<file path="src/rtl/onehot_decoder_seq.sv">
// Registered binary-to-one-hot decoder.
// DIRECT mode decodes indices taken over a valid/ready handshake.
// SCAN mode walks a single one across the outputs, holding each position for div+1 cycles.
module onehot_decoder_seq #(
   parameter int unsigned SEL_W = 3,
   parameter int unsigned OUT_N = 8,
   parameter int unsigned DIV_W = 4
) (
   input  logic             clk,
   input  logic             rst,
   input  logic             en,
   input  logic             mode,
   input  logic [SEL_W-1:0] sel_in,
   input  logic             sel_valid,
   output logic             sel_ready,
   input  logic [DIV_W-1:0] div,
   output logic [OUT_N-1:0] onehot_out,
   output logic [SEL_W-1:0] idx_out,
   output logic             out_valid,
   output logic             err,
   output logic             frame_done
);

   typedef enum logic {
      S_DIRECT = 1'b0,
      S_SCAN   = 1'b1
   } state_t;

   state_t           state, state_d;
   logic [DIV_W-1:0] presc, presc_d;
   logic [OUT_N-1:0] onehot_d;
   logic [SEL_W-1:0] idx_d;
   logic             valid_d, err_d, frame_d;
   // Set while disabled with a decoded value pending, so DIRECT can restore it on re-enable.
   logic             paused, paused_d;
   logic             accept;

   function automatic logic in_range(input logic [SEL_W-1:0] v);
      return 32'(v) < OUT_N;
   endfunction

   function automatic logic [OUT_N-1:0] decode(input logic [SEL_W-1:0] v);
      logic [OUT_N-1:0] d;
      d = '0;
      for (int unsigned i = 0; i < OUT_N; i++) begin
         d[i] = (32'(v) == i);
      end
      return d;
   endfunction

   // Ready depends only on enable and mode, never on sel_valid.
   always_comb begin
      sel_ready = en & ~mode;
      accept    = sel_valid & sel_ready;
   end

   // Next-state and next-output selection.
   always_comb begin
      state_d  = state;
      presc_d  = presc;
      onehot_d = onehot_out;
      idx_d    = idx_out;
      valid_d  = out_valid;
      err_d    = err;
      frame_d  = 1'b0;
      paused_d = paused;

      if (!en) begin
         onehot_d = '0;
         valid_d  = 1'b0;
         paused_d = paused | out_valid;
      end else begin
         paused_d = 1'b0;
         state_d  = mode ? S_SCAN : S_DIRECT;
         if (mode) begin
            if (state == S_DIRECT) begin
               idx_d    = '0;
               onehot_d = decode('0);
               valid_d  = 1'b1;
               err_d    = 1'b0;
               presc_d  = '0;
            end else begin
               if (presc == div) begin
                  presc_d = '0;
                  if (32'(idx_out) == OUT_N - 1) begin
                     idx_d   = '0;
                     frame_d = 1'b1;
                  end else begin
                     idx_d = idx_out + 1'b1;
                  end
               end else begin
                  presc_d = presc + 1'b1;
               end
               onehot_d = decode(idx_d);
               valid_d  = 1'b1;
               err_d    = 1'b0;
            end
         end else if (accept) begin
            idx_d    = sel_in;
            onehot_d = decode(sel_in);
            valid_d  = 1'b1;
            err_d    = ~in_range(sel_in);
         end else if (paused) begin
            // Returning from a disable: rebuild the output from the frozen index.
            onehot_d = decode(idx_out);
            valid_d  = in_range(idx_out);
         end
      end
   end

   // State and output registers with synchronous reset.
   always_ff @(posedge clk) begin
      if (rst) begin
         state      <= S_DIRECT;
         presc      <= '0;
         onehot_out <= '0;
         idx_out    <= '0;
         out_valid  <= 1'b0;
         err        <= 1'b0;
         frame_done <= 1'b0;
         paused     <= 1'b0;
      end else begin
         state      <= state_d;
         presc      <= presc_d;
         onehot_out <= onehot_d;
         idx_out    <= idx_d;
         out_valid  <= valid_d;
         err        <= err_d;
         frame_done <= frame_d;
         paused     <= paused_d;
      end
   end

endmodule

</file>
<file path="config.mk">
export PLATFORM = ihp-sg13g2
export DESIGN_NAME = onehot_decoder_seq
export DESIGN_NICKNAME = d
export VERILOG_FILES = /design/src/rtl/onehot_decoder_seq.sv
export SDC_FILE = /design/constraint.sdc
export NUM_CORES = 1
export LEC_CHECK = 0
export BUFFER_PORTS_ARGS = -buffer_cell sg13g2_buf_2
export CORE_MARGIN = 20
export CORE_UTILIZATION = 50
export CTS_BUF_LIST = sg13g2_buf_8 sg13g2_buf_16
export CTS_CLUSTER_DIAMETER = 200
export DETAILED_ROUTE_END_ITERATION = 6
export GPL_ROUTABILITY_DRIVEN = 0
export GPL_TIMING_DRIVEN = 1
export PLACE_DENSITY = 0.73
export SLEW_MARGIN = 20
export SYNTH_ARGS = -nofsm -noshare
export SYNTH_HDL_FRONTEND = slang
export SYNTH_SLANG_ARGS = --single-unit
</file>
<file path="constraint.sdc">
create_clock -name clk -period 1.43 [get_ports clk]
set_input_delay 0.0715 -clock clk [delete_from_list [all_inputs] [get_ports clk]]
set_output_delay 0.0715 -clock clk [all_outputs]
set_load 0.02 [all_outputs]
</file>
* Word-level counts from Yosys, hierarchy flattened
Cells that the tools add are included.
** Storage, ports and cells
- Bits in registers :: 20
- Output and inout bits :: 15
** Cells by class
- Add/subtract/negate cells :: 2
- Equal/unequal tests :: 22
- Mux-type cells :: 21
- Bitwise logic cells :: 7
- Reductions and logical operators :: 10
** Operators by type and width (count)
- $eq A3 B3 Y1 const B :: 12
- $mux W8 :: 4
- $mux W3 :: 8
- $eq A3 B2 Y1 const B :: 6
- $eq A3 B1 Y1 const B :: 3
- $logic_not A3 Y1 :: 3
- $mux W4 :: 2
- $mux W1 :: 7
- $reduce_or A5 Y1 :: 1
- $add A4 B1 Y4 const B :: 1
- $eq A4 B4 Y1 :: 1
- $not A1 Y1 :: 4
- $reduce_and A2 Y1 :: 2
- $reduce_or A2 Y1 :: 2
- $add A3 B1 Y3 const B :: 1
- $reduce_bool A3 Y1 :: 1
- $and A1 B1 Y1 :: 2
- $reduce_bool A2 Y1 :: 1
- $or A1 B1 Y1 :: 1

* Longest topological paths before layout
Gate-level depths: netlist (run 1).
- Word-level depth :: 9
- Gate-level depth with buffers :: 7
- Mapped depth without buffers :: 5

* Worst setup path after synthesis (run 1)
No wires, ideal clock.
- Path kind :: register to register
- Start :: register presc[0]
- End :: register onehot_out[0]
- Library setup time :: 0.126 ns
- Arrival :: 1.082 ns
- Data required time :: 1.304 ns
- Path slack :: 0.222 ns
- Cell stages (with the launch flop) :: 6
- Cell sequence :: dfrbpq_1 > xor2_1 > nor4_2 > mux2_2 > a21o_1 > a21oi_1
** Between the ends
- Cells in the longest elaborated chain, start to end :: 8
** Ends and longest elaborated chain
- from (decl) :: line 30 : logic [DIV_W-1:0] presc, presc_d;
- from (signal assigned) :: line 124 : presc <= presc_d;
- $eq A4 B4 Y1 :: line 83 : if (presc == div) begin
- $mux W3 :: line 83
- $mux W3 :: line 76 : if (state == S_DIRECT) begin
- $mux W3 :: line 75 : if (mode) begin
- $mux W3 :: line 68 : if (!en) begin
- $logic_not A3 Y1 :: line 46 : d[i] = (32'(v) == i);
- $mux W8 :: line 76
- $mux W8 :: line 75
- to (signal assigned) :: line 125 : onehot_out <= onehot_d;
- to (decl) :: line 17 : output logic [OUT_N-1:0] onehot_out,
No other way between the ends. The select of a mux whose other input is x is not followed.
A chain may end at the register's enable or synchronous reset.

* Final worst setup path (run 1)
- Start :: register presc[0]
- End :: register onehot_out[3]
** Between the ends
- Cells in the longest elaborated chain, start to end :: 8
** Ends and longest elaborated chain (line)
- $eq A4 B4 Y1 :: 83
- $mux W3 :: 83
- $mux W3 :: 76
- $mux W3 :: 75
- $mux W3 :: 68
- $eq A3 B2 Y1 :: 46
- $mux W8 :: 76
- $mux W8 :: 75
No other way between the ends. The select of a mux whose other input is x is not followed.

==> parameters.txt, run 1 <==
Parameter                              Value

Outcome
  Outcome    completed

Placed design
  HPWL after DPL    3.59 mm
  Port Buffer Count    25
  Placed cells    206
  Worst Setup Slack post-DPL    0.219 ns

Setup path
  Critical Path Source Type    flip-flop
  Crit path arrival time    1.23 ns
  Max Fanout on Critical Path    8
  Worst setup EP type    flip-flop
  Critical path data required time    1.45 ns
  Kind of critical path    flip-flop to flip-flop

Layout
  Area Overhead vs Synth    20.0%
  Count of antenna diodes in the layout    0
  Number of standard cells in the final layout excluding fillers    212
  Layout Utilization    0.645
  Most used cells in the layout excluding fill and tap cells    26 x sg13g2_buf_2, 19 x sg13g2_dfrbpq_1, 19 x sg13g2_tiehi
  Net count, final    225
  Layout cell share with drive strength beyond 1    0.170
  Most common cell after layout, fill and taps aside    sg13g2_buf_2

Timing
  Setup repair after global routing missed its margin    no
  Final setup TNS    0 ns
  Worst path setup slack after routing    0.221 ns
  Slew at the pin closest to its max-slew limit    0.296 ns
  Final worst path period need    1.21 ns
  Hold Violations, Final    0
  Worst max-slew margin expressed relative to the limit    0.882
  Fin Clk Skew    0.00304 ns
  Fmax    0.827 GHz
  Period utilisation layout    0.846
  Max Slew Vio Count    0
  Number of max-fanout violations in the final report    0
  Total of endpoints with negative setup slack in the final report    0

Detailed routing
  Final routed wirelength across all metal layers    4.45 mm
  Vias    1221
  Drt first-iter violations    140
  Number of antenna-violating nets in the routed design    0
  Length of the first detailed-routing pass in iterations    4
  Wire length per cell    21.0 um
  DRC violation count after routing    0
  Per-cell via count in the routed design    5.76

Synth
  Cell Area, Synth    0.00235 mm^2
  Mapped Cells    162
  Number of flip-flops and latches in the synthesized netlist    19
  Total number of yosys warnings    1
  Syn Area/Cell    14.5 um^2
  Number of unique standard cell types used by synthesis    30
  Part of the Yosys area used for sequential elements    0.396

Clock network
  Clock tree from TritonCTS    done
  Hold buffer count at CTS    0
  Number of setup buffers added after CTS    0
  Number of buffers on the longest clock path    2
  Number of H-tree levels    2
  Clock slew at reported path FFs    0.03 ns
  Clock Latency Late Sink    0.14 ns
  Gates resized, CTS repair    0
  Clk sinks    19
  CTS Buf Count    5
  Clock tree root driver cell    sg13g2_buf_8

Power and ir drop
  Leakage    111 nW
  Worst VDD drop    3.92 mV
  Power Total    1.30 mW
  P per Cell Area    462 mW/mm^2

Job
  Max-Cap Viols    0

GRT
  First-pass GRT wire length    7.42 mm
  Aggregate global routing overflow    0
  GRT Resource Usage Total    0.0554
  Largest net degree at the start of global routing    9
  Number of antenna violations at the first check in global routing    0
  Vias in the first global route    1271

Die
  Well Taps    0
  DIE HEIGHT    109 um
  Die footprint    0.0118 mm^2
  Num rows    17
  Core area    0.00438 mm^2
  Starting Density    0.537
  Chip Width    109 um
  Count of boundary I/O pins    27

Worst hold path
  Worst min path class    input port to flip-flop
## kinds of logic (layout without fill, tap and decap cells)
logic type / Yosys count / after routing / share of synthesized area
buffers and inverters: 19 / 51 / 0.0586
AOI/OAI and AO/OA: 28 / 28 / 0.129
and+or+nand+nor: 78 / 78 / 0.298
muxes: 7 / 7 / 0.0571
other: 2 / 20 / 0.00617
xor gates and xnor gates: 9 / 9 / 0.0555
DFF: 19 / 19 / 0.396
## worst max-delay path: stages, from the launching register on
cell	delay [ns]
sg13g2_dfrbpq_1	0.22
sg13g2_xor2_1	0.13
sg13g2_nor4_2	0.15
sg13g2_buf_1	0.20
sg13g2_mux2_2	0.22
sg13g2_nor3_1	0.11
sg13g2_nor3_1	0.06
## sequential cells by signal, indices dropped and copies added, names as in the netlist
name        flops
idx_out         3
frame_done      1
out_valid       1
paused          1
state           1
onehot_out      8
presc           4
## through the flow
stage | instance area [um^2] | hold slack (ns)
after floorplan | 2480 | 0.124
after global placement | 2700 | 0.221
after detailed placement | 2700 | 0.228
after CTS | 2830 | 0.0787
after global routing | 2830 | 0.0824
final | 2830 | 0.0831
## routing by layer
metal,GRT usage,routed length [um],vias up
Metal2,0.140,2240,527
Metal5,0,0,-
Metal1,-,-,653
Metal4,0.00322,244,0
Metal3,0.0860,1960,41
## cells in the mapped netlist
cell type / instances / share of area
sg13g2_dfrbpq_1: 19 / 0.40
sg13g2_nor3_1: 18 / 0.069
sg13g2_nor2_1: 17 / 0.052
sg13g2_a21oi_1: 11 / 0.042
sg13g2_inv_1: 10 / 0.023
sg13g2_nand2_1: 10 / 0.031
sg13g2_and2_1: 7 / 0.027
sg13g2_buf_1: 7 / 0.022
sg13g2_nand2b_1: 7 / 0.027
sg13g2_a21o_1: 5 / 0.027
sg13g2_a221oi_1: 5 / 0.031
sg13g2_nand3_1: 5 / 0.019
sg13g2_o21ai_1: 5 / 0.019
sg13g2_xnor2_1: 5 / 0.031
sg13g2_mux2_2: 4 / 0.034
sg13g2_xor2_1: 4 / 0.025
sg13g2_mux2_1: 3 / 0.023
sg13g2_or3_1: 3 / 0.016
sg13g2_a22oi_1: 2 / 0.0092
sg13g2_and3_1: 2 / 0.011
sg13g2_nand3b_1: 2 / 0.011
sg13g2_nor2b_1: 2 / 0.0077
sg13g2_nor4_1: 2 / 0.0093
sg13g2_buf_2: 1 / 0.0039
sg13g2_buf_8: 1 / 0.010
sg13g2_nand4_1: 1 / 0.0046
sg13g2_nor4_2: 1 / 0.0093
sg13g2_or2_1: 1 / 0.0039
sg13g2_tiehi: 1 / 0.0031
sg13g2_tielo: 1 / 0.0031
## cell type report
class,instances,area [um^2]
flip-flops and latches,19,931
repair buffers,35,301
multi-input cells,122,1270
tie cells,20,145
clock buffers,5,118
inverters,10,54.4
clock inverters,1,5.44
fillers,231,1550
## worst paths after layout
| path | startpoint | to | slack, ns | depth (start not counted) |
|---|---|---|---|---|
| worst max register to register | presc[0] | onehot_out[3] | 0.22 | 6 |
| worst min register to register | onehot_out[7] | onehot_out[7] | 0.30 | 2 |
| worst min-delay path | en | paused | 0.08 | 2 |
| worst max-delay path | presc[0] | onehot_out[3] | 0.22 | 6 |
## power breakdown
group | internal (mW) | switching (mW) | total (mW)
registers | 0.744 | 0.0116 | 0.756
clock network | 0.259 | 0.139 | 0.399
logic | 0.0630 | 0.0868 | 0.150
total | 1.07 | 0.238 | 1.30
Note: power is estimated with default switching activity, not from simulation.
==> run 2: changes to the inputs <==
PLACE_DENSITY = 0.76   (was 0.73)
clock period = 1.1 ns   (was 1.43 ns; I/O delays follow)
==> run 2 against run 1 <==
Largest power group unchanged. Via count up 9.3%. Die area is the same. Worst hold slack improved by 0.012 ns. Design area grew 8.1%. Sequential cell count is the same. Final cell count grew 8.5%. Clock-buffer cell count did not move. Highest routed layer unchanged. The run now ends with setup timing unresolved. Largest cell class unchanged. Clock skew is 0.00075 ns lower. Critical path depth grew 1. Total power rose by 34%.
==> parameters.txt, run 2 (same netlist as run 1, synthesis figures left out) <==
Parameter                              Value

Die
  Num rows    17 (unchanged)
  Chip Width    109 um (unchanged)
  DIE HEIGHT    109 um (unchanged)
  Well Taps    0 (unchanged)
  Starting Density    0.537 (unchanged)
  Core area    0.00438 mm^2 (unchanged)
  Count of boundary I/O pins    27 (unchanged)
  Die footprint    0.0118 mm^2 (unchanged)

Power and ir drop
  Total internal power    1.41 mW (+32%)
  Worst VDD drop    4.67 mV (+19%)
  Switching Power    0.336 mW (+42%)
  Clock power frac    0.307 (about the same)
  Comb power frac    0.130 (+0.015)
  Leakage    97.4 nW (-12%)
  Switching share of total power    0.193 (+0.0108)
  P per Cell Area    571 mW/mm^2 (+24%)
  Power share of the sequential group    0.563 (-0.016)

Setup path
  Max Fanout on Critical Path    4 (-4)
  Kind of critical path    flip-flop to flip-flop
  Crit path arrival time    1.13 ns (-0.10 ns)
  Worst setup EP type    flip-flop
  Critical Path Source Type    flip-flop
  Reg-to-reg setup timing slack    -0.01 ns (-0.23 ns)
  Critical path data required time    1.12 ns (-0.33 ns)
  Cell depth of the worst flop-to-flop path    7 (+1)

Layout
  Most used cells in the layout excluding fill and tap cells    29 x sg13g2_buf_2, 20 x sg13g2_buf_1, 19 x sg13g2_tiehi
  Count of antenna diodes in the layout    0 (unchanged)
  Layout cell share with drive strength beyond 1    0.235 (+0.0650)
  Largest registers in the final layout    onehot_out x8, presc x4, idx_out x3
  Most common cell after layout, fill and taps aside    sg13g2_buf_2
  Layout Utilization    0.697 (+0.0522)
  Largest register by flop count    onehot_out
  Total area of sequential cells    936 um^2 (+0.58%)
  Multi-input gate area in the final layout    0.00134 mm^2 (+5.3%)
  Net count, final    241 (+7.1%)
  Non-Filler Cell Area, Final    0.00305 mm^2 (+8.1%)
  Area Overhead vs Synth    29.8%
  Filler instances    230 (-0.43%)
  Max FFs per register    8 (unchanged)

Detailed routing
  DRC violation count after routing    0 (unchanged)
  Drt first-iter violations    175 (+25%)
  Number of antenna-violating nets in the routed design    0 (unchanged)
  Vias    1334 (+9.3%)
  Per-cell via count in the routed design    5.80 (+0.70%)
  Wire length per cell    22.4 um (+6.7%)
  Length of the first detailed-routing pass in iterations    4 (unchanged)
  Final routed wirelength across all metal layers    5.15 mm (+16%)

Worst hold path
  Cell count of the worst hold path    2 (unchanged)
  Worst min path class    input port to flip-flop

Clock network
  Clock tree root driver cell    sg13g2_buf_8
  Clock Latency Late Sink    0.14 ns (about the same)
  Clock slew at reported path FFs    0.03 ns (about the same)
  Clock tree from TritonCTS    done
  CTS Buf Count    5 (unchanged)
  Number of buffers on the longest clock path    2 (unchanged)
  Clk sinks    19 (unchanged)
  Number of H-tree levels    2 (unchanged)

Timing
  Hold Violations, Final    0 (unchanged)
  Period utilisation layout    1.01 (+0.165)
  Worst path setup slack after routing    -0.0122 ns (-0.233 ns)
  Setup repair after global routing missed its margin    yes
  Final worst path period need    1.11 ns (-0.0971 ns)
  Worst Hold Slack    0.0948 ns (+0.0117 ns)
  Worst max-slew margin expressed relative to the limit    0.876 (-0.00562)
  Slew at the pin closest to its max-slew limit    0.311 ns (+0.0141 ns)
  Number of max-fanout violations in the final report    0 (unchanged)
  Fmax    0.899 GHz (+8.7%)
  Max Slew Vio Count    0 (unchanged)
  Final setup TNS    -0.0158 ns (-0.0158 ns)
  Total of endpoints with negative setup slack in the final report    3 (+3)
  Fin Clk Skew    0.00230 ns (-0.000747 ns)

Outcome
  Violations in the final reports    setup timing
  Outcome    finished with violations

GRT
  Metal2 Use GR    0.159 (+0.0197)
  Vias in the first global route    1307 (+2.8%)
  Aggregate global routing overflow    0 (unchanged)
  GRT Resource Usage Total    0.0601 (+0.00474)
  Metal4 Usage GRT    0.00161 (-0.00161)
  Metal3 usage    0.0890 (+0.00299)
  First-pass GRT wire length    8.04 mm (+8.4%)
  Largest net degree at the start of global routing    9 (unchanged)
  Busiest layer in global routing    Metal2
  Number of antenna violations at the first check in global routing    0 (unchanged)

Placed design
  HPWL after DPL    4.03 mm (+12%)
  Area of placed instances    0.00284 mm^2 (+5.2%)
  Port Buffer Count    25 (unchanged)

Job
  Max-Cap Viols    0 (unchanged)
run 2: cell types whose count changed in the layout (fill, tap and decap cells not counted), sizes merged:
cell | before | now
buf | 40 | 56
inv | 11 | 13
run 2: path summary, 6_finish.rpt:
check / end / from
max: onehot_out[2] / presc[2]
max reg2reg: onehot_out[2] / presc[2]
min reg2reg: onehot_out[6] / onehot_out[6]
min: state / rst
run 2: worst max-delay path, stage by stage (launching register included):
cell	delay (ns)
sg13g2_dfrbpq_2	0.19
sg13g2_xor2_1	0.11
sg13g2_nor4_2	0.16
sg13g2_buf_2	0.14
sg13g2_buf_1	0.09
sg13g2_mux2_2	0.18
sg13g2_nor3_2	0.07
sg13g2_nor3_1	0.04
run 2: power by group through the flow:
stage / sequential [mW] / combinational (mW) / clock [mW]
2_1_floorplan: 0.995 / 0.131 / 0
3_3_place_gp: 0.988 / 0.206 / 0
3_5_place_dp: 0.989 / 0.213 / 0
4_1_cts: 0.981 / 0.214 / 0.547
5_1_grt: 0.983 / 0.245 / 0.582
6_report: 0.981 / 0.226 / 0.535
run 2: through the flow:
step | cells | total power, mW | worst slack (ns)
3_3_place_gp | 217 | 1.19 | 0.0349
3_5_place_dp | 217 | 1.20 | 0.00615
6_report | 230 | 1.74 | -0.0122
5_1_grt | 230 | 1.81 | -0.0586
2_1_floorplan | 180 | 1.13 | -0.0656
4_1_cts | 225 | 1.74 | 0.00194
run 2: timing repair:
item,in CTS,in global routing
setup buffers,0,5
endpoints found under the setup margin,1,8
resized for setup,1,5
hold buffers,0,0
pin swaps,0,4
run 2: area by class of cell:
cell class	count	share of cell area
multi-input cells	122	0.438
flip-flops and latches	19	0.307
repair buffers	51	0.146
tie cells	20	0.0475
clock buffers	5	0.0386
inverters	10	0.0178
clock inverters	3	0.00535
run 2: per-layer routing:
| layer | wire [um] | part of all wire |
|---|---|---|
| Metal5 | 0 | 0 |
| Metal4 | 281 | 0.055 |
| Metal3 | 2150 | 0.42 |
| Metal2 | 2720 | 0.53 |
==> run 3: changes to the inputs <==
CTS_BUF_LIST = default   (was sg13g2_buf_8 sg13g2_buf_16)
==> run 3 against run 2 <==
The run still ends with setup timing unresolved. Die area unchanged. Combinational power about the same. Core utilization down 1.5 points. Total power down 15%. Critical path depth unchanged.
==> parameters.txt, run 3 (same netlist as run 1, synthesis figures left out) <==
Parameter                              Value

Outcome
  Outcome    finished with violations
  Violations in the final reports    setup timing

Clock network
  CTS Buf Count    5 (unchanged)
  Clock Latency Late Sink    0.20 ns (+0.06 ns)
  Clk sinks    19 (unchanged)
  Number of buffers on the longest clock path    2 (unchanged)
  Hold buffer count at CTS    0 (unchanged)
  Number of H-tree levels    2 (unchanged)
  Clock tree root driver cell    sg13g2_buf_2
  Clock slew at reported path FFs    0.07 ns (+0.04 ns)
  Clock tree from TritonCTS    done

Setup path
  Critical path data required time    1.18 ns (+0.06 ns)
  Kind of critical path    flip-flop to flip-flop
  Worst setup EP type    flip-flop
  Critical Path Source Type    flip-flop
  Max Fanout on Critical Path    4 (unchanged)
  Crit path arrival time    1.19 ns (+0.06 ns)

Power and ir drop
  P per Cell Area    493 mW/mm^2 (-14%)
  Worst VDD drop    2.83 mV (-39%)
  Switching Power    0.305 mW (-9.5%)
  Comb power frac    0.153 (+0.023)
  Leakage    99.8 nW (+2.4%)
  Power share of the sequential group    0.660 (+0.097)
  Power Total    1.47 mW (-15%)
  Clock power frac    0.187 (-0.120)
  Switching share of total power    0.207 (+0.0137)
  Total internal power    1.17 mW (-17%)

GRT
  Metal2 Use GR    0.160 (+0.000402)
  Number of antenna violations at the first check in global routing    0 (unchanged)
  First-pass GRT wire length    8.01 mm (-0.45%)
  Aggregate global routing overflow    0 (unchanged)
  Vias in the first global route    1306 (-0.077%)
  Busiest layer in global routing    Metal2
  GRT Resource Usage Total    0.0599 (-0.000258)
  Metal4 Usage GRT    0 (-0.00161)
  Metal3 usage    0.0890 (unchanged)
  Largest net degree at the start of global routing    9 (unchanged)

Die
  Count of boundary I/O pins    27 (unchanged)
  Well Taps    0 (unchanged)
  Chip Width    109 um (unchanged)
  Starting Density    0.537 (unchanged)
  DIE HEIGHT    109 um (unchanged)
  Num rows    17 (unchanged)
  Die footprint    0.0118 mm^2 (unchanged)
  Core area    0.00438 mm^2 (unchanged)

Detailed routing
  Final routed wirelength across all metal layers    5.03 mm (-2.2%)
  Vias    1319 (-1.1%)
  Number of antenna-violating nets in the routed design    0 (unchanged)
  DRC violation count after routing    0 (unchanged)
  Length of the first detailed-routing pass in iterations    4 (unchanged)
  Wire length per cell    21.9 um (-2.2%)
  Per-cell via count in the routed design    5.73 (-1.1%)
  Drt first-iter violations    173 (-1.1%)

Layout
  Layout Utilization    0.682 (-0.0153)
  Non-Filler Cell Area, Final    0.00299 mm^2 (-2.2%)
  Filler instances    234 (+1.7%)
  Max FFs per register    8 (unchanged)
  Count of antenna diodes in the layout    0 (unchanged)
  Most used cells in the layout excluding fill and tap cells    34 x sg13g2_buf_2, 22 x sg13g2_buf_1, 19 x sg13g2_tiehi
  Most common cell after layout, fill and taps aside    sg13g2_buf_2
  Area Overhead vs Synth    26.9%
  Largest register by flop count    onehot_out
  Net count, final    241 (unchanged)
  Layout cell share with drive strength beyond 1    0.239 (+0.00435)
  Largest registers in the final layout    onehot_out x8, presc x4, idx_out x3

Placed design
  HPWL after DPL    4.03 mm (unchanged)
  Port Buffer Count    25 (unchanged)
  Area of placed instances    0.00284 mm^2 (unchanged)

Timing
  Total of endpoints with negative setup slack in the final report    1 (-2)
  Fmax    0.901 GHz (+0.19%)
  Period utilisation layout    1.01 (-0.00193)
  Setup repair after global routing missed its margin    yes
  Hold Violations, Final    0 (unchanged)
  Worst Hold Slack    0.0280 ns (-0.0669 ns)
  Worst max-slew margin expressed relative to the limit    0.873 (-0.00285)
  Worst path setup slack after routing    -0.0100 ns (+0.00213 ns)
  Final worst path period need    1.11 ns (-0.00213 ns)
  Slew at the pin closest to its max-slew limit    0.318 ns (+0.00715 ns)
  Fin Clk Skew    0.0110 ns (+0.00872 ns)
  Number of max-fanout violations in the final report    0 (unchanged)
  Max Slew Vio Count    0 (unchanged)

Job
  Max-Cap Viols    0 (unchanged)

Worst hold path
  Worst min path class    input port to flip-flop
## run 3: cell count changes in the layout (fill, tap and decap cells not counted)
cell and delta:
sg13g2_inv_1 -2, sg13g2_dfrbpq_2 +1, sg13g2_buf_2 +5, sg13g2_buf_8 -5
sg13g2_dfrbpq_1 -1, sg13g2_buf_1 +2
## run 3: through the flow
stage	setup TNS (ns)	std cells	setup slack, ns
floorplan	-0.358	180	-0.0656
global placement	0	217	0.0349
detailed placement	0	217	0.00615
CTS	-0.000171	226	-0.000171
global route	-0.472	230	-0.0651
finish	-0.0100	230	-0.0100
## run 3: area by class of cell
class | count | area, um^2 | share of cell area
multi-input combinational | 122 | 1340 | 0.448
sequential | 19 | 938 | 0.314
timing repair buffer | 51 | 446 | 0.149
tie | 20 | 145 | 0.0486
clock buffer | 7 | 59.9 | 0.0200
inverter | 10 | 54.4 | 0.0182
clock inverter | 1 | 5.44 | 0.00182
## run 3: per-layer routing
metal | routed length (um) | vias up | part of all wire
Metal1 | - | 685 | -
Metal5 | 0 | - | 0
Metal4 | 234 | 0 | 0.046
Metal2 | 2690 | 586 | 0.53
Metal3 | 2110 | 48 | 0.42
## run 3: final timing paths
check             slack [ns]           from  cells after the start             to
setup / recovery       -0.01       presc[2]                      7  onehot_out[3]
hold / removal          0.03            rst                      2     idx_out[2]
hold reg to reg         0.32  onehot_out[6]                      2  onehot_out[6]
setup reg to reg       -0.01       presc[2]                      7  onehot_out[3]
## run 3: power groups by stage
stage	clock network (mW)	logic (mW)	registers, mW
after floorplan	0	0.131	0.995
after global placement	0	0.206	0.988
after detailed placement	0	0.213	0.989
after CTS	0.285	0.214	0.971
after global routing	0.313	0.245	0.973
final	0.275	0.225	0.973
## run 3: critical path, cell delays in order (launching register included)
cell and delay, ns:
sg13g2_dfrbpq_2 0.20, sg13g2_xor2_1 0.10, sg13g2_nor4_2 0.16, sg13g2_buf_2 0.14
sg13g2_buf_8 0.08, sg13g2_mux2_2 0.18, sg13g2_nor3_2 0.07, sg13g2_nor3_1 0.04
## run 3: repair_timing
| action | CTS | global route |
|---|---|---|
| pin swaps | 0 | 3 |
| hold endpoints to repair | 0 | 0 |
| cloned | 0 | 0 |
| gates resized for setup | 1 | 6 |
| setup buffers | 1 | 4 |
| endpoints found under the setup margin | 2 | 13 |
